$ cat src/rtl/core_mem_arbiter_pkg.sv
// core_mem_arbiter_pkg: shared defaults, FSM encoding and wrap helper for the memory arbiter
package core_mem_arbiter_pkg;
  localparam int NUM_CORES_DEF = 4;
  localparam int ADDR_W_DEF = 16;
  localparam int DATA_W_DEF = 8;
  localparam int MEM_LAT_DEF = 2;
  typedef enum logic [1:0] {
    IDLE  = 2'd0,
    ISSUE = 2'd1,
    WAIT  = 2'd2
  } state_e;
  function automatic int rr_wrap(input int v, input int n);
    return (v >= n) ? v - n : v;
  endfunction
endpackage

$ cat src/rtl/core_mem_arbiter_if.sv
// core_mem_arbiter_if: core request/response bus plus memory port of the shared-memory arbiter
interface core_mem_arbiter_if
  import core_mem_arbiter_pkg::*;
#(
  parameter int NUM_CORES = NUM_CORES_DEF,
  parameter int ADDR_W = ADDR_W_DEF,
  parameter int DATA_W = DATA_W_DEF
);
  logic [NUM_CORES-1:0] req;
  logic [NUM_CORES-1:0] we;
  logic [NUM_CORES*ADDR_W-1:0] addr;
  logic [NUM_CORES*DATA_W-1:0] wdata;
  logic [NUM_CORES-1:0] gnt;
  logic [NUM_CORES-1:0] rvalid;
  logic [DATA_W-1:0] rdata;
  logic mem_en;
  logic mem_we;
  logic [ADDR_W-1:0] mem_addr;
  logic [DATA_W-1:0] mem_wdata;
  logic [DATA_W-1:0] mem_rdata;
  logic busy;
  modport master (
    output req, we, addr, wdata, mem_rdata,
    input gnt, rvalid, rdata, mem_en, mem_we, mem_addr, mem_wdata, busy
  );
  modport slave (
    input req, we, addr, wdata, mem_rdata,
    output gnt, rvalid, rdata, mem_en, mem_we, mem_addr, mem_wdata, busy
  );
endinterface

$ cat src/rtl/core_mem_arbiter_rr_pick.sv
// core_mem_arbiter_rr_pick: first requester at or after ptr, scanning with wrap
module core_mem_arbiter_rr_pick
  import core_mem_arbiter_pkg::*;
#(
  parameter int NUM_CORES = NUM_CORES_DEF,
  localparam int IW = $clog2(NUM_CORES)
) (
  input  logic [NUM_CORES-1:0] req_i,
  input  logic [IW-1:0]        ptr_i,
  output logic [NUM_CORES-1:0] sel_o,
  output logic [IW-1:0]        idx_o,
  output logic                 any_o
);
  // Scan from the farthest offset down so the nearest requester wins
  always_comb begin
    idx_o = '0;
    for (int k = NUM_CORES - 1; k >= 0; k--)
      if (req_i[IW'(rr_wrap(int'(ptr_i) + k, NUM_CORES))])
        idx_o = IW'(rr_wrap(int'(ptr_i) + k, NUM_CORES));
  end
  assign any_o = |req_i;
  assign sel_o = any_o ? NUM_CORES'(1) << idx_o : '0;
endmodule

$ cat src/rtl/core_mem_arbiter.sv
// core_mem_arbiter: round-robin arbiter serialising core accesses onto one single-port memory
module core_mem_arbiter
  import core_mem_arbiter_pkg::*;
#(
  parameter int NUM_CORES = NUM_CORES_DEF,
  parameter int ADDR_W = ADDR_W_DEF,
  parameter int DATA_W = DATA_W_DEF,
  parameter int MEM_LAT = MEM_LAT_DEF
) (
  input logic clk,
  input logic reset_n,
  core_mem_arbiter_if.slave bus
);
  localparam int IW = $clog2(NUM_CORES);
  localparam int LW = $clog2(MEM_LAT + 1);
  state_e state_q, state_d;
  logic [IW-1:0] ptr_q, ptr_d, win_q, win_d, pick_idx;
  logic [NUM_CORES-1:0] pick_sel, gnt_q, gnt_d, rvalid_q, rvalid_d;
  logic pick_any, en_q, en_d, we_q, we_d;
  logic [LW-1:0] lat_q, lat_d;
  logic [ADDR_W-1:0] addr_q, addr_d;
  logic [DATA_W-1:0] wdata_q, wdata_d, rdata_q, rdata_d;
  logic [ADDR_W-1:0] addr_a [NUM_CORES];
  logic [DATA_W-1:0] wdata_a [NUM_CORES];
  for (genvar g = 0; g < NUM_CORES; g++) begin : g_unpack
    assign addr_a[g] = bus.addr[g*ADDR_W +: ADDR_W];
    assign wdata_a[g] = bus.wdata[g*DATA_W +: DATA_W];
  end
  core_mem_arbiter_rr_pick #(.NUM_CORES(NUM_CORES)) u_pick (
    .req_i(bus.req),
    .ptr_i(ptr_q),
    .sel_o(pick_sel),
    .idx_o(pick_idx),
    .any_o(pick_any)
  );
  always_comb begin
    state_d = state_q;
    ptr_d = ptr_q;
    win_d = win_q;
    lat_d = lat_q;
    gnt_d = '0;
    rvalid_d = '0;
    en_d = 1'b0;
    we_d = we_q;
    addr_d = addr_q;
    wdata_d = wdata_q;
    rdata_d = rdata_q;
    case (state_q)
      IDLE: if (pick_any) begin
        state_d = ISSUE;
        win_d = pick_idx;
        gnt_d = pick_sel;
        en_d = 1'b1;
        we_d = bus.we[pick_idx];
        addr_d = addr_a[pick_idx];
        wdata_d = wdata_a[pick_idx];
      end
      ISSUE: begin
        ptr_d = IW'(rr_wrap(int'(win_q) + 1, NUM_CORES));
        we_d = 1'b0;
        state_d = we_q ? IDLE : WAIT;
        lat_d = we_q ? '0 : LW'(1);
      end
      WAIT: begin
        lat_d = lat_q + LW'(1);
        if (lat_q == LW'(MEM_LAT)) begin
          rdata_d = bus.mem_rdata;
          rvalid_d = NUM_CORES'(1) << win_q;
          state_d = IDLE;
          lat_d = '0;
        end
      end
      default: state_d = IDLE;
    endcase
  end
  always_ff @(posedge clk or negedge reset_n)
    if (!reset_n) begin
      state_q <= IDLE;
      ptr_q <= '0;
      win_q <= '0;
      lat_q <= '0;
      gnt_q <= '0;
      rvalid_q <= '0;
      en_q <= 1'b0;
      we_q <= 1'b0;
      addr_q <= '0;
      wdata_q <= '0;
      rdata_q <= '0;
    end else begin
      state_q <= state_d;
      ptr_q <= ptr_d;
      win_q <= win_d;
      lat_q <= lat_d;
      gnt_q <= gnt_d;
      rvalid_q <= rvalid_d;
      en_q <= en_d;
      we_q <= we_d;
      addr_q <= addr_d;
      wdata_q <= wdata_d;
      rdata_q <= rdata_d;
    end
  assign bus.gnt = gnt_q;
  assign bus.rvalid = rvalid_q;
  assign bus.rdata = rdata_q;
  assign bus.mem_en = en_q;
  assign bus.mem_we = we_q;
  assign bus.mem_addr = addr_q;
  assign bus.mem_wdata = wdata_q;
  assign bus.busy = state_q != IDLE;
endmodule

$ cat src/flat_wrapper.sv
// flat-port wrapper written by rule: the top's interface ports become plain ports
module core_mem_arbiter_flat import core_mem_arbiter_pkg::*;
#(
  parameter int NUM_CORES = NUM_CORES_DEF,
  parameter int ADDR_W = ADDR_W_DEF,
  parameter int DATA_W = DATA_W_DEF,
  parameter int MEM_LAT = MEM_LAT_DEF
)
  (clk, reset_n, bus_req, bus_we, bus_addr, bus_wdata, bus_mem_rdata, bus_gnt, bus_rvalid, bus_rdata, bus_mem_en, bus_mem_we, bus_mem_addr, bus_mem_wdata, bus_busy);
  core_mem_arbiter_if #(.NUM_CORES(NUM_CORES), .ADDR_W(ADDR_W), .DATA_W(DATA_W)) bus_i ();
  input logic clk;
  input logic reset_n;
  input wire logic [$bits(bus_i.req)-1:0] bus_req;
  input wire logic [$bits(bus_i.we)-1:0] bus_we;
  input wire logic [$bits(bus_i.addr)-1:0] bus_addr;
  input wire logic [$bits(bus_i.wdata)-1:0] bus_wdata;
  input wire logic [$bits(bus_i.mem_rdata)-1:0] bus_mem_rdata;
  output wire logic [$bits(bus_i.gnt)-1:0] bus_gnt;
  output wire logic [$bits(bus_i.rvalid)-1:0] bus_rvalid;
  output wire logic [$bits(bus_i.rdata)-1:0] bus_rdata;
  output wire logic [$bits(bus_i.mem_en)-1:0] bus_mem_en;
  output wire logic [$bits(bus_i.mem_we)-1:0] bus_mem_we;
  output wire logic [$bits(bus_i.mem_addr)-1:0] bus_mem_addr;
  output wire logic [$bits(bus_i.mem_wdata)-1:0] bus_mem_wdata;
  output wire logic [$bits(bus_i.busy)-1:0] bus_busy;
  assign bus_i.req = bus_req;
  assign bus_i.we = bus_we;
  assign bus_i.addr = bus_addr;
  assign bus_i.wdata = bus_wdata;
  assign bus_i.mem_rdata = bus_mem_rdata;
  assign bus_gnt = bus_i.gnt;
  assign bus_rvalid = bus_i.rvalid;
  assign bus_rdata = bus_i.rdata;
  assign bus_mem_en = bus_i.mem_en;
  assign bus_mem_we = bus_i.mem_we;
  assign bus_mem_addr = bus_i.mem_addr;
  assign bus_mem_wdata = bus_i.mem_wdata;
  assign bus_busy = bus_i.busy;
  core_mem_arbiter #(.NUM_CORES(NUM_CORES), .ADDR_W(ADDR_W), .DATA_W(DATA_W), .MEM_LAT(MEM_LAT)) u_core (.clk(clk), .reset_n(reset_n), .bus(bus_i));
endmodule
$ cat config.mk
export PLATFORM = asap7
export DESIGN_NAME = core_mem_arbiter_flat
export DESIGN_NICKNAME = d
export VERILOG_FILES = /design/src/rtl/core_mem_arbiter_pkg.sv /design/src/rtl/core_mem_arbiter_if.sv /design/src/rtl/core_mem_arbiter_rr_pick.sv /design/src/rtl/core_mem_arbiter.sv /design/src/flat_wrapper.sv
export SDC_FILE = /design/constraint.sdc
export NUM_CORES = 1
export LEC_CHECK = 0
export ABC_CLOCK_PERIOD_IN_PS = 391
export BUFFER_PORTS_ARGS = -buffer_cell BUFx3_ASAP7_75t_R
export CORE_ASPECT_RATIO = 0.5
export CORE_MARGIN = 1.2
export CORE_UTILIZATION = 44
export CORNER = WC
export CTS_CLUSTER_DIAMETER = 10
export DETAILED_ROUTE_END_ITERATION = 10
export GPL_ROUTABILITY_DRIVEN = 0
export PLACE_DENSITY = 0.89
export SLEW_MARGIN = 20
export SYNTH_ARGS = -nofsm -noshare
export SYNTH_HDL_FRONTEND = slang
export SYNTH_SLANG_ARGS = --single-unit
$ cat constraint.sdc
# times in ps, capacitances in fF
create_clock -name clk -period 391 [get_ports clk]
set_input_delay 58.65 -clock clk [delete_from_list [all_inputs] [get_ports clk]]
set_output_delay 58.65 -clock clk [all_outputs]
set_load 1 [all_outputs]
### Word level (Yosys, flattened, before mapping)

Cells that the tools add are included.

| operators by class | value |
|---|---|
| shift operators | 2 |
| mux-type cells | 44 |
| divide/modulo/power cells | 0 |
| bitwise gates (word level) | 1 |
| add/sub/neg operators | 10 |
| multipliers | 0 |
| eq/ne operators | 5 |
| order comparisons | 11 |
| reductions and logical operators | 9 |

Operators with widths:

| cell | number |
|---|---|
| binary-select mux 16 bit (select 2 bit) | 1 |
| two-way mux 16 bit | 2 |
| two-way mux 2 bit | 13 |
| binary-select mux 8 bit (select 2 bit) | 1 |
| < comparator 2 x 4 -> 1 bit, second input constant | 4 |
| two-way mux 4 bit | 4 |
| two-way mux 8 bit | 2 |
| greater-or-equal comparator 3 bit, second input constant | 5 |
| two-way mux 1 bit | 13 |
| binary-select mux 1 bit (select 2 bit) | 5 |
| subtractor 2 x 1 -> 2 bit, second input constant | 5 |
| AND reduction 2 bit | 4 |
| << shifter 1 x 2 -> 4 bit, first input constant | 2 |
| adder 2 x 1 -> 3 bit, second input constant | 2 |
| adder 2 x 2 -> 3 bit, second input constant | 2 |
| one-hot mux 2 bit (3 select lines) | 1 |
| nonzero test 2 bit | 3 |
| equality test 2 bit, second input constant | 2 |
| one-hot mux 2 bit (2 select lines) | 1 |
| OR reduction 4 bit | 1 |
| greater-or-equal comparator 2 x 3 -> 1 bit, second input constant | 1 |
| < comparator 2 x 3 -> 1 bit, second input constant | 1 |
| inverter 2 -> 3 bit | 1 |
| adder 2 x 1 -> 2 bit, second input constant | 1 |
| other kinds (5) | 5 |

| storage, ports and cells | value |
|---|---|
| ROM bits | 0 |
| input port bits | 114 |
| bits in latches | 0 |
| output and inout port bits | 43 |
| memories kept | 0 |
| RAM bits | 0 |
| word-level logic and storage cells | 93 |
| flip-flop bits (word level) | 50 |

### Depth between registers and ports, before layout

Gate-level depths: netlist (run 1).

| depth | value |
|---|---|
| word-level depth | 14 |
| depth in mapped cells | 8 |
| depth with buffers taken out | 6 |

### Cells and area by module

From an unflattened synthesis (run 1), not the netlist that was laid out.

| second synthesis, totals | value |
|---|---|
| cell total of the unflattened synthesis | 334 |
| area, all modules | 45.067 um^2 |

Modules (own cells, without submodules):

| module | seq. area each (um^2) | times used | area an instance (um^2) | cells each |
|---|---|---|---|---|
| core_mem_arbiter | 18.954 | 1 | 42.092 | 302 |
| core_mem_arbiter_rr_pick | 0.000 | 1 | 2.974 | 32 |

### Least setup slack after synthesis (run 1)

Ideal clock, no wire load.

| path | value |
|---|---|
| kind | register to register |
| from | reg u_core.ptr_q[1] |
| to | reg u_core.addr_q[0] (netlist: u_core.bus.mem_addr[0]) |
| period minus slack after synthesis | 452.2 ps |
| cell stages (with the launch flop) | 9 |
| library setup time | 34.0 ps |
| buffers on the path | 2 |
| required time | 357.0 ps |
| setup slack | -61.2 ps |
| data arrival time | 418.2 ps |
| cell sequence | DFFASRHQNx1 > AND2x2 > AO21x1 > AOI221x1 > BUFx2 > BUFx3 > AND3x1 > OR2x2 > OA22x2 |

| on the way | value |
|---|---|
| longest elaborated chain between the ends | 14 |
| elaborated cells between the ends (all ways) | 35 |
| those cells by class | add/sub: 7; order compare: 4; mux: 23; bitwise: 1 |

Ends and longest elaborated chain:

| element | RTL line | text |
|---|---|---|
| from (decl) | core_mem_arbiter.sv:17 | `logic [IW-1:0] ptr_q, ptr_d, win_q, win_d, pick_idx;` |
| from (signal assigned) | core_mem_arbiter.sv:91 | `ptr_q <= ptr_d;` |
| adder 2 x 2 -> 3 bit | core_mem_arbiter_rr_pick.sv:18, core_mem_arbiter_rr_pick.sv:19 |  |
| greater-or-equal comparator 3 bit / subtractor 2 x 1 -> 2 bit (equally long branches) | core_mem_arbiter_pkg.sv:13 | `return (v >= n) ? v - n : v;` |
| two-way mux 2 bit | core_mem_arbiter_pkg.sv:13 |  |
| binary-select mux 1 bit (select 2 bit) | core_mem_arbiter_rr_pick.sv:18 | `if (req_i[IW'(rr_wrap(int'(ptr_i) + k, NUM_CORES))])` |
| two-way mux 1 bit (implied by the code) (2 in a row) | core_mem_arbiter_rr_pick.sv:18 |  |
| two-way mux 2 bit (3 in a row) | core_mem_arbiter_rr_pick.sv:18 |  |
| two-way mux 2 bit (*) | core_mem_arbiter_rr_pick.sv:18 |  |
| inverter 2 -> 3 bit (implied by the code) (*) | core_mem_arbiter.sv:55 | `addr_d = addr_a[pick_idx];` |
| binary-select mux 16 bit (select 2 bit) (*) | core_mem_arbiter.sv:55 |  |
| two-way mux 16 bit (implied by the code) (*) (2 in a row) | core_mem_arbiter.sv:55 |  |
| to (signal assigned) | core_mem_arbiter.sv:98 | `addr_q <= addr_d;` |
| to (decl) | core_mem_arbiter.sv:21 | `logic [ADDR_W-1:0] addr_q, addr_d;` |

Mark *: on every way between the ends. The rest lies on a longest branch, timed or not. The select of a mux whose other input is x is not followed.
A chain may end at the register's enable or synchronous reset.

### Worst setup path in the final report (run 1)

| path | value |
|---|---|
| from | reg u_core.ptr_q[1] |
| to | reg u_core.we_q (netlist: u_core.bus.mem_we) |

| on the way | value |
|---|---|
| longest elaborated chain between the ends | 14 |
| elaborated cells between the ends (all ways) | 35 |
| those cells by class | add/sub: 7; order compare: 4; mux: 24 |

Ends and longest elaborated chain:

| element | RTL line | text |
|---|---|---|
| adder 2 x 2 -> 3 bit | core_mem_arbiter_rr_pick.sv:18, core_mem_arbiter_rr_pick.sv:19 |  |
| greater-or-equal comparator 3 bit / subtractor 2 x 1 -> 2 bit (equally long branches) | core_mem_arbiter_pkg.sv:13 |  |
| two-way mux 2 bit | core_mem_arbiter_pkg.sv:13 |  |
| binary-select mux 1 bit (select 2 bit) | core_mem_arbiter_rr_pick.sv:18 |  |
| two-way mux 1 bit (implied by the code) (2 in a row) | core_mem_arbiter_rr_pick.sv:18 |  |
| two-way mux 2 bit (3 in a row) | core_mem_arbiter_rr_pick.sv:18 |  |
| two-way mux 2 bit (*) | core_mem_arbiter_rr_pick.sv:18 |  |
| binary-select mux 1 bit (select 2 bit) (*) | core_mem_arbiter.sv:54 | `we_d = bus.we[pick_idx];` |
| two-way mux 1 bit (implied by the code) (*) | core_mem_arbiter.sv:54 |  |
| two-way mux 1 bit (*) | core_mem_arbiter.sv:49 | `IDLE: if (pick_any) begin` |
| one-hot mux 1 bit (2 select lines) (*) | core_mem_arbiter.sv:48 | `case (state_q)` |
| to (signal assigned) | core_mem_arbiter.sv:97 | `we_q <= we_d;` |
| to (decl) | core_mem_arbiter.sv:19 | `logic pick_any, en_q, en_d, we_q, we_d;` |

Marked as above.

==> flow_metrics.py, run 1 <==
metrics = {
    "status": {
        "status": "complete, but fails checks",
        "failed_checks": "negative setup slack",
    },
    "power_and_ir_drop": {
        "swShare": 0.351,
        "p_seq_frac": 0.267,
        "vdd.ir_drop.worst_v": 0.00360,
        "p_comb_frac": 0.651,
        "p_clk_frac": 0.083,
        "internal_power_uw": 535,
        "total_leakage_power_nw": 744,
        "power_density_nw_per_um2": 12400,
        "p_switching_uw": 290,
    },
    "detailed_routing": {
        "vias": 4149,
        "drt-initial-drc-count": 119,
        "ant_nets": 0,
        "viasPerCell": 6.69,
        "routedWlPerCell_um": 2.10,
        "wirelength_um": 1300,
        "first_pass_iters": 4,
        "drc": 0,
    },
    "hold_path": {
        "holdCritPathClass": "input port to async pin",
    },
    "die": {
        "die_y_um": 9.44,
        "rows": 25,
        "ios": 157,
        "die_x_um": 16.5,
        "dieArea_um2": 156,
        "initial_utilization": 0.461,
        "fp.coreArea_um2": 94.8,
    },
    "global_routing": {
        "grt.total_usage": 0.0955,
        "use_m2": 0.188,
        "grt_pass1_vias": 3898,
        "grt_max_degree": 51,
        "grt-ovfl-total": 0,
        "busiest_layer": "M2",
        "grt_use_m3": 0.187,
        "grt_pass1_wl_um": 1880,
        "groute.layer.m4.usage": 0.0362,
    },
    "worst_setup_path": {
        "worstPathMaxFanout": 5,
        "arrival_ps": 527,
        "required_ps": 474,
        "critPathCaptureType": "flip-flop",
        "critical_path_class": "flip-flop to flip-flop",
        "start_kind": "flip-flop",
    },
    "yosys": {
        "synth_top_area_share": 0.434,
        "ys_top_cells_by_area": "DFFASRHQNx1 (43%), AND3x1 (11%), AO221x1 (8.3%)",
        "synth_area_per_cell_um2": 0.136,
        "syn-cell-area_um2": 43.7,
        "ys_ff_latch": 50,
        "synth_cell_types": 26,
        "syn_inst": 322,
        "synth.yosys.warnings": 1,
        "seq_area_frac_synth": 0.434,
        "yosysTopAreaCell": "DFFASRHQNx1",
    },
    "clock_network": {
        "clk_latency_ps": 87,
        "max-clock-path-buffers": 2,
        "cts.clk_slew.worst_paths_ps": 44,
        "cts_made_buffers": 5,
        "tritoncts": "done",
        "root_buffer": "BUFx4",
        "clock_sinks": 50,
        "htree_levels": 2,
    },
    "final_layout": {
        "area_delta_synth_final_pct": 52.4,
        "n_antenna_cell": 0,
        "final_cell_mix": "BUFx3 (168), AND3x1 (57), INVx1 (55)",
        "final_common_cell": "BUFx3",
        "nFillCells": 458,
        "drive_gt1_frac": 0.525,
        "finalInstanceArea_um2": 66.6,
        "layout.nets": 683,
    },
    "sta": {
        "fin_ws_ps": -53.4,
        "setup_viol": 28,
        "layout_min_cycle_time_ps": 444,
        "slew_headroom": 0.632,
        "fin_skew_ps": 6.24,
        "worst_slew_pin_slew_ps": 118,
        "rsz0062_at_grt": "yes",
        "fin_crit_sh": 1.14,
        "fmax_mhz": 2250,
        "finalHoldViolCount": 0,
        "hold_ws_ps": 10.9,
        "slew_violations": 0,
    },
    "run": {
        "cap_viol_max_count": 0,
    },
    "place": {
        "port_buffers": 156,
        "dp_hpwl_um": 970,
        "dpl_cell_area_um2": 61.8,
    },
}
## sequential cells by signal (all words and copies together), names as in the netlist
register and count:
u_core.bus.mem_addr 16, u_core.bus.mem_wdata 8, u_core.bus.rdata 8, u_core.bus.gnt 4, u_core.bus.rvalid 4, u_core.lat_q 2
u_core.ptr_q 2, u_core.state_q 2, u_core.win_q 2, u_core.bus.mem_en 1, u_core.bus.mem_we 1
## per-layer routing
layer	up-vias	part of all wire	wire, um
M6	0	0	0
M4	142	0.13	167
M3	370	0.47	607
M7	-	0	0
M1	1558	-	-
M2	2079	0.28	365
M5	0	0.12	161
## worst max-delay path, cell delays in order, from the launching register on
cell and delay [ps]:
DFFASRHQNx1 110, BUFx3 48, NAND2x2 20, AOI21x1 22
AO221x2 77, BUFx6f 36, AND2x4 26, OA211x2 46
OR4x1 55
## stage by stage
stage          total power, mW  utilization  TNS (ps)  setup WS [ps]  instances
2_1_floorplan            0.556            -     -1027          -47.0        371
3_3_place_gp             0.695        0.652      -662          -28.9        588
3_5_place_dp             0.702        0.652      -877          -35.8        588
4_1_cts                  0.797        0.682      -809          -36.4        612
5_1_grt                  0.856        0.702     -1351          -59.5        620
6_report                 0.826        0.702     -1160          -53.4        620
## final cells by class
type | instances | area, um^2 | share of cell area
Multi-Input combinational cell | 194 | 21.0 | 0.315
Timing Repair Buffer | 212 | 19.7 | 0.295
Sequential cell | 50 | 19.0 | 0.285
Inverter | 56 | 2.46 | 0.0370
Tie cell | 50 | 2.19 | 0.0329
Tap cell | 50 | 1.46 | 0.0219
Clock buffer | 6 | 0.685 | 0.0103
Clock inverter | 2 | 0.204 | 0.00307
## synthesized netlist by cell type
| master | count |
|---|---|
| AND3x1 | 57 |
| BUFx3 | 9 |
| NAND3x1 | 1 |
| OA211x2 | 3 |
| OA21x2 | 3 |
| AOI21x1 | 2 |
| AO221x1 | 25 |
| DFFASRHQNx1 | 50 |
| XOR2x2 | 1 |
| TIEHIx1 | 1 |
| OR3x1 | 2 |
| AOI221x1 | 1 |
| BUFx4f | 1 |
| AOI211x1 | 1 |
| BUFx2 | 12 |
| NOR2x1 | 3 |
| AO21x1 | 17 |
| AND2x2 | 19 |
| INVx1 | 56 |
| AND2x4 | 1 |
| OR2x2 | 24 |
| OR4x1 | 3 |
| AND4x1 | 2 |
| OA22x2 | 24 |
| NAND2x1 | 3 |
| OAI21x1 | 1 |
## worst paths after layout
| path | startpoint | to | slack [ps] | cells after the start |
|---|---|---|---|---|
| max | u_core.ptr_q[1] | u_core.bus.mem_we | -53 | 8 |
| min reg2reg | u_core.bus.mem_addr[1] | u_core.bus.mem_addr[1] | 106 | 2 |
| min | reset_n | u_core.bus.rdata[1] | 11 | 3 |
| max reg2reg | u_core.ptr_q[1] | u_core.bus.mem_we | -53 | 8 |
| max in group asynchronous | reset_n | u_core.bus.gnt[3] | 343 | 3 |
| min in group clk | bus_mem_rdata[2] | u_core.bus.rdata[2] | 19 | 3 |
## power by group through the flow
stage	Clock [mW]	Combinational [mW]	Sequential [mW]
floorplan	0	0.336	0.221
global placement	0	0.470	0.225
detailed placement	0	0.476	0.226
CTS	0.0690	0.507	0.221
global route	0.0727	0.560	0.223
finish	0.0682	0.537	0.220
## repair_timing
| item | in CTS | in global routing |
|---|---|---|
| endpoints found under the hold margin | 8 | 9 |
| cloned | 3 | 2 |
| resized for setup | 19 | 21 |
| hold buffers | 8 | 2 |
| endpoints found under the setup margin | 29 | 37 |
| setup buffers | 5 | 2 |
| pin swaps | 13 | 50 |
## cells by family (layout without fill, tap and decap cells)
kind of cell	Yosys count	in the layout	synth area share
buffers and inverters	78	276	0.0968
other	1	50	0.00100
DFF	50	50	0.434
and+or+nand+nor	115	116	0.235
AOI/OAI and AO/OA	77	77	0.229
xor gates and xnor gates	1	1	0.00367
Note: power is estimated with default switching activity, not from simulation.
==> run 2: changes to the inputs <==
--- a/config.mk
+++ b/config.mk
@@ -14,7 +14,7 @@
 export CTS_CLUSTER_DIAMETER = 10
 export DETAILED_ROUTE_END_ITERATION = 10
 export GPL_ROUTABILITY_DRIVEN = 0
-export PLACE_DENSITY = 0.89
+export PLACE_DENSITY = 0.76
 export SLEW_MARGIN = 20
 export SYNTH_ARGS = -nofsm -noshare
 export SYNTH_HDL_FRONTEND = slang
==> run 2 against run 1 <==
  * Largest power group unchanged
  * The flow still finishes with violations (negative setup slack)
  * Sequential share of layout area is 0.59 points higher
  * Count of clock-buffer cells in the layout unchanged
  * Wire length down 8.0%
  * Die area unchanged
==> flow_metrics.py, run 2 (same netlist as run 1, synthesis figures left out) <==
metrics = {
    "die": {
        "fp.coreArea_um2": 94.8,
        "dieArea_um2": 156,
        "die_x_um": 16.5,
        "die_y_um": 9.44,
        "initial_utilization": 0.461,
        "rows": 25,
        "ios": 157,
    },
    "global_routing": {
        "grt_pass1_vias": 3868,
        "grt.total_usage": 0.0930,
        "grt_max_degree": 51,
        "grt-ovfl-total": 0,
        "grt_pass1_wl_um": 1830,
    },
    "worst_setup_path": {
        "start_kind": "flip-flop",
        "worstPathMaxFanout": 4,
        "required_ps": 472,
        "arrival_ps": 508,
        "r2r_start": "u_core.ptr_q[1]",
        "worst-r2r-setup-slack_ps": -36,
        "critical_path_class": "flip-flop to flip-flop",
        "r2r_end": "u_core.bus.mem_we",
        "critPathCaptureType": "flip-flop",
        "r2r_cells": 8,
    },
    "clock_network": {
        "root_buffer": "BUFx4",
        "cts_made_buffers": 5,
        "max-clock-path-buffers": 2,
        "cts.clk_slew.worst_paths_ps": 43,
        "clock_sinks": 50,
        "clk_latency_ps": 86,
        "htree_levels": 2,
        "tritoncts": "done",
    },
    "power_and_ir_drop": {
        "finalPower_uw": 797,
        "vdd.ir_drop.worst_v": 0.00390,
        "total_leakage_power_nw": 718,
        "power_density_nw_per_um2": 12200,
    },
    "sta": {
        "fin_crit_sh": 1.09,
        "fin_skew_ps": 6.77,
        "setup_viol": 27,
        "fmax_mhz": 2340,
        "layout_min_cycle_time_ps": 427,
        "finalHoldViolCount": 0,
        "slew_headroom": 0.632,
        "slew_violations": 0,
        "worst_slew_pin_slew_ps": 118,
        "rsz0062_at_grt": "yes",
        "fin_tns_setup_ps": -818,
        "fin_ws_ps": -36.1,
    },
    "detailed_routing": {
        "drt-initial-drc-count": 127,
        "routedWlPerCell_um": 1.96,
        "drc": 0,
        "first_pass_iters": 4,
        "wirelength_um": 1200,
        "viasPerCell": 6.61,
        "ant_nets": 0,
        "vias": 4034,
    },
    "final_layout": {
        "drive_gt1_frac": 0.513,
        "layout.nets": 673,
        "area_delta_synth_final_pct": 49.3,
        "finalInstanceArea_um2": 65.2,
        "final_cell_mix": "BUFx3 (162), AND3x1 (57), INVx1 (55)",
        "final_common_cell": "BUFx3",
        "n_antenna_cell": 0,
        "largest_reg_flops": 16,
    },
    "place": {
        "place_ws_ps": -43.1,
        "dpl_cell_area_um2": 61.7,
        "port_buffers": 156,
        "dp_hpwl_um": 932,
    },
    "run": {
        "cap_viol_max_count": 0,
    },
    "hold_path": {
        "holdCritPathClass": "input port to async pin",
    },
    "status": {
        "failed_checks": "negative setup slack",
        "status": "complete, but fails checks",
    },
}
-- run 2: changes by cell type in the layout (fill, tap and decap cells not counted), moves of 2 or more --
cell | previous run | this run
BUFx3 | 168 | 162
BUFx6f | 13 | 8
AND2x4 | 4 | 2
BUFx12f | 2 | 4
INVx5 | 0 | 2
-- run 2: worst max-delay path, cell delays in order, from the launching register on --
cell and delay (ps):
DFFASRHQNx1 112, BUFx3 43, NAND2x1 18, AOI21x1 20, AO221x1 63, BUFx3 39
AND2x4 27, OA211x2 46, OR4x1 55
-- run 2: layer usage --
layer  part of all wire  GRT usage  vias to the layer above  routed length [um]
M7                    0          0                        -                   0
M6                    0          0                        0                   0
M5                 0.11     0.0568                        2                 127
M4                 0.12     0.0403                      117                 138
M3                 0.44      0.171                      313                 522
M2                 0.34      0.192                     2065                 408
M1                    -          -                     1537                   -
-- run 2: area by class of cell --
class | instances | area (um^2)
clock buffer | 6 | 0.685
clock inverter | 2 | 0.204
timing repair buffer | 203 | 18.6
inverter | 56 | 2.46
fill | 514 | 29.6
tie | 50 | 2.19
sequential | 50 | 19.0
multi-input combinational | 193 | 20.7
tap | 50 | 1.46
-- run 2: repair_timing --
action | 4_1_cts | 5_1_grt
pin swaps | 4 | 31
endpoints found under the setup margin | 28 | 29
gates resized for setup | 11 | 7
setup buffers | 3 | 1
hold buffers | 8 | 2
gates cloned | 2 | 0
hold endpoints to repair | 8 | 14
-- run 2: report_power, final --
| group | switching, mW | internal [mW] | leakage, nW |
|---|---|---|---|
| combinational | 0.215 | 0.294 | 585 |
| clock | 0.0400 | 0.0276 | 15.1 |
| sequential | 0.0240 | 0.196 | 118 |
-- run 2: stage by stage --
step | hold slack [ps] | std cells | utilization
after floorplan | 30.4 | 371 | -
after CTS | 6.96 | 605 | 0.676
after global routing | 0.553 | 610 | 0.688
after global placement | 92.8 | 584 | 0.652
after detailed placement | 93.4 | 584 | 0.652
final | 4.36 | 610 | 0.688
-- run 2: worst max-delay path by stage --
stage | startpoint | end | slack [ps] | depth (start not counted)
CTS | u_core.ptr_q[1] | u_core.bus.mem_addr[8] | -32 | 6
finish | u_core.ptr_q[1] | u_core.bus.mem_we | -36 | 8
global route | u_core.ptr_q[1] | u_core.bus.mem_we | -49 | 8
floorplan | u_core.ptr_q[1] | u_core.bus.mem_wdata[0] | -47 | 8
global placement | u_core.ptr_q[1] | u_core.bus.mem_we | -38 | 8
detailed placement | u_core.ptr_q[1] | u_core.bus.mem_we | -43 | 8
==> run 3: changes to the inputs <==
--- a/config.mk
+++ b/config.mk
@@ -9,13 +9,15 @@
 export BUFFER_PORTS_ARGS = -buffer_cell BUFx3_ASAP7_75t_R
 export CORE_ASPECT_RATIO = 0.5
 export CORE_MARGIN = 1.2
-export CORE_UTILIZATION = 44
+export CORE_UTILIZATION = 45
 export CORNER = WC
 export CTS_CLUSTER_DIAMETER = 10
 export DETAILED_ROUTE_END_ITERATION = 10
 export GPL_ROUTABILITY_DRIVEN = 0
-export PLACE_DENSITY = 0.76
+export PLACE_DENSITY = 0.77
 export SLEW_MARGIN = 20
 export SYNTH_ARGS = -nofsm -noshare
 export SYNTH_HDL_FRONTEND = slang
+export SYNTH_HIERARCHICAL = 1
+export SYNTH_MINIMUM_KEEP_SIZE = 0
 export SYNTH_SLANG_ARGS = --single-unit
==> run 3 against run 2 <==
  * The flow still finishes with violations (negative setup slack)
  * Synthesized area is 3.2% higher
  * Largest power group unchanged
  * Clock power is 12% lower
  * Worst hold slack better by 4.9 ps
  * Sequential power is 6% lower
  * Non-clock buffer count is 3 lower
==> flow_metrics.py, run 3 <==
metrics = {
    "clock_network": {
        "clk_latency_ps": 85,
        "cts_made_buffers": 5,
        "max-clock-path-buffers": 2,
        "root_buffer": "BUFx4",
        "htree_levels": 2,
        "clock_sinks": 50,
        "cts.clk_slew.worst_paths_ps": 44,
        "tritoncts": "done",
    },
    "yosys": {
        "ys_top_cells_by_area": "DFFASRHQNx1 (42%), AO21x1 (8.5%), OA211x2 (7.0%)",
        "synthTopCellsByCount": "INVx1 (56), DFFASRHQNx1 (50), AO21x1 (44)",
        "syn-cell-area_um2": 45.1,
        "synth.yosys.warnings": 34,
        "yosysTopAreaCell": "DFFASRHQNx1",
        "ys_ff_latch": 50,
        "syn_inst": 334,
        "synth-async-reset-ratio": 1.00,
        "synth_cell_types": 35,
        "synth_top_area_share": 0.421,
        "seq_area_frac_synth": 0.421,
        "synth_area_per_cell_um2": 0.135,
        "ys.flop_type": "DFFASRHQNx1",
        "yosysMostFrequentCell": "INVx1",
    },
    "run": {
        "cap_viol_max_count": 0,
    },
    "sta": {
        "fin_ws_ps": -72.7,
        "layout_min_cycle_time_ps": 464,
        "slew_violations": 0,
        "fin_skew_ps": 6.00,
        "setup_viol": 26,
        "fin_crit_sh": 1.19,
        "slew_headroom": 0.726,
        "worst_slew_pin_slew_ps": 87.8,
        "fin_tns_setup_ps": -1685,
        "fmax_mhz": 2160,
        "finalHoldViolCount": 0,
        "rsz0062_at_grt": "yes",
    },
    "die": {
        "ios": 157,
        "rows": 25,
        "fp.coreArea_um2": 95.1,
        "initial_utilization": 0.474,
        "die_x_um": 16.6,
        "dieArea_um2": 157,
        "die_y_um": 9.48,
    },
    "detailed_routing": {
        "drc": 0,
        "ant_nets": 0,
        "vias": 4019,
        "routedWlPerCell_um": 1.89,
        "first_pass_iters": 4,
        "wirelength_um": 1170,
        "viasPerCell": 6.52,
        "drt-initial-drc-count": 100,
    },
    "global_routing": {
        "grt-ovfl-total": 0,
        "grt.total_usage": 0.0905,
        "grt_pass1_vias": 3862,
        "grt_pass1_wl_um": 1850,
        "grt_max_degree": 51,
    },
    "worst_setup_path": {
        "start_kind": "flip-flop",
        "critPathCaptureType": "flip-flop",
        "worstPathMaxFanout": 18,
        "critical_path_class": "flip-flop to flip-flop",
        "arrival_ps": 544,
        "required_ps": 471,
    },
    "hold_path": {
        "holdCritPathClass": "input port to async pin",
    },
    "place": {
        "dp_hpwl_um": 920,
        "dpl_cell_area_um2": 63.5,
        "port_buffers": 156,
    },
    "power_and_ir_drop": {
        "vdd.ir_drop.worst_v": 0.00409,
        "p_comb_frac": 0.636,
        "swShare": 0.349,
        "power_density_nw_per_um2": 11200,
        "p_seq_frac": 0.283,
        "total_leakage_power_nw": 746,
        "p_clk_frac": 0.081,
        "internal_power_uw": 476,
        "p_switching_uw": 256,
    },
    "final_layout": {
        "area_delta_synth_final_pct": 45.3,
        "largest_reg_flops": 16,
        "final_cell_mix": "BUFx3 (159), INVx1 (53), DFFASRHQNx1 (50), TIEHIx1 (50), AO21x1 (44)",
        "final_common_cell": "BUFx3",
        "finalInstanceArea_um2": 65.5,
        "layout.nets": 680,
        "drive_gt1_frac": 0.580,
        "n_antenna_cell": 0,
        "final_core_util": 0.688,
    },
    "status": {
        "failed_checks": "negative setup slack",
        "status": "complete, but fails checks",
    },
}
[run 3: path summary, 6_finish.rpt]
kind                                           from                      end  slack [ps]  depth (start not counted)
worst max-delay path                u_core/ptr_q[1]   u_core/bus.mem_addr[1]         -73                         10
worst min-delay path                        reset_n  u_core/bus.mem_addr[11]           9                          3
worst max register to register      u_core/ptr_q[1]   u_core/bus.mem_addr[1]         -73                         10
worst min register to register  u_core/bus.rdata[6]      u_core/bus.rdata[6]         102                          2
max in group asynchronous                   reset_n        u_core/bus.gnt[1]         312                          4
min in group clk                   bus_mem_rdata[1]      u_core/bus.rdata[1]          24                          3
[run 3: final cells by class]
class / instances / area, um^2
inverters: 59 / 2.76
clock inverters: 2 / 0.175
repair buffers: 200 / 18.2
flip-flops and latches: 50 / 19.0
fillers: 534 / 29.7
clock buffers: 5 / 0.510
tie cells: 50 / 2.19
well taps: 50 / 1.46
multi-input cells: 200 / 21.2
[run 3: cell families (layout without fill, tap and decap cells)]
family | Yosys count | count (layout) | share of synthesized area
AO/OA/AOI/OAI | 110 | 110 | 0.277
AND/OR/NAND/NOR | 88 | 88 | 0.185
buffers and inverters | 83 | 266 | 0.109
flip-flops | 50 | 50 | 0.421
XOR/XNOR | 2 | 2 | 0.00712
other | 1 | 50 | 0.000971
[run 3: per-layer routing]
layer	wire length, um	GRT usage	vias up
M5	126	0.0569	0
M3	529	0.171	286
M7	0	0	-
M2	390	0.180	2049
M6	0	0	0
M4	120	0.0383	118
M1	-	-	1566
[run 3: power by group through the flow]
stage	Sequential (mW)	Combinational, mW	Clock (mW)
after global routing	0.211	0.490	0.0643
final	0.207	0.465	0.0594
after detailed placement	0.212	0.453	0
after CTS	0.208	0.463	0.0600
after floorplan	0.209	0.321	0
after global placement	0.211	0.449	0
[run 3: repair_timing]
item / 4_1_cts / 5_1_grt
endpoints found under the hold margin: 0 / 12
gates cloned: 2 / 0
hold buffers: 0 / 2
setup endpoints to repair: 27 / 28
gates resized for setup: 10 / 3
setup buffers: 1 / 1
[run 3: worst max-delay path: stages, from the launching register on]
cell         delay, ps
DFFASRHQNx1        100
INVx2               33
INVx4               16
AO21x1              30
AO32x1              48
AOI21x1             32
BUFx6f              40
INVx6               16
BUFx6f              34
OA211x2             51
AO221x2             55
[run 3: per-stage QoR]
| stage | std cells | setup WS [ps] | hold WS, ps | power [mW] |
|---|---|---|---|---|
| 2_1_floorplan | 383 | -80.5 | 30.4 | 0.530 |
| 6_report | 616 | -72.7 | 9.26 | 0.732 |
| 5_1_grt | 616 | -84.0 | 5.12 | 0.765 |
| 4_1_cts | 611 | -70.8 | 10.7 | 0.731 |
| 3_5_place_dp | 601 | -90.1 | 103 | 0.665 |
| 3_3_place_gp | 601 | -82.2 | 102 | 0.661 |
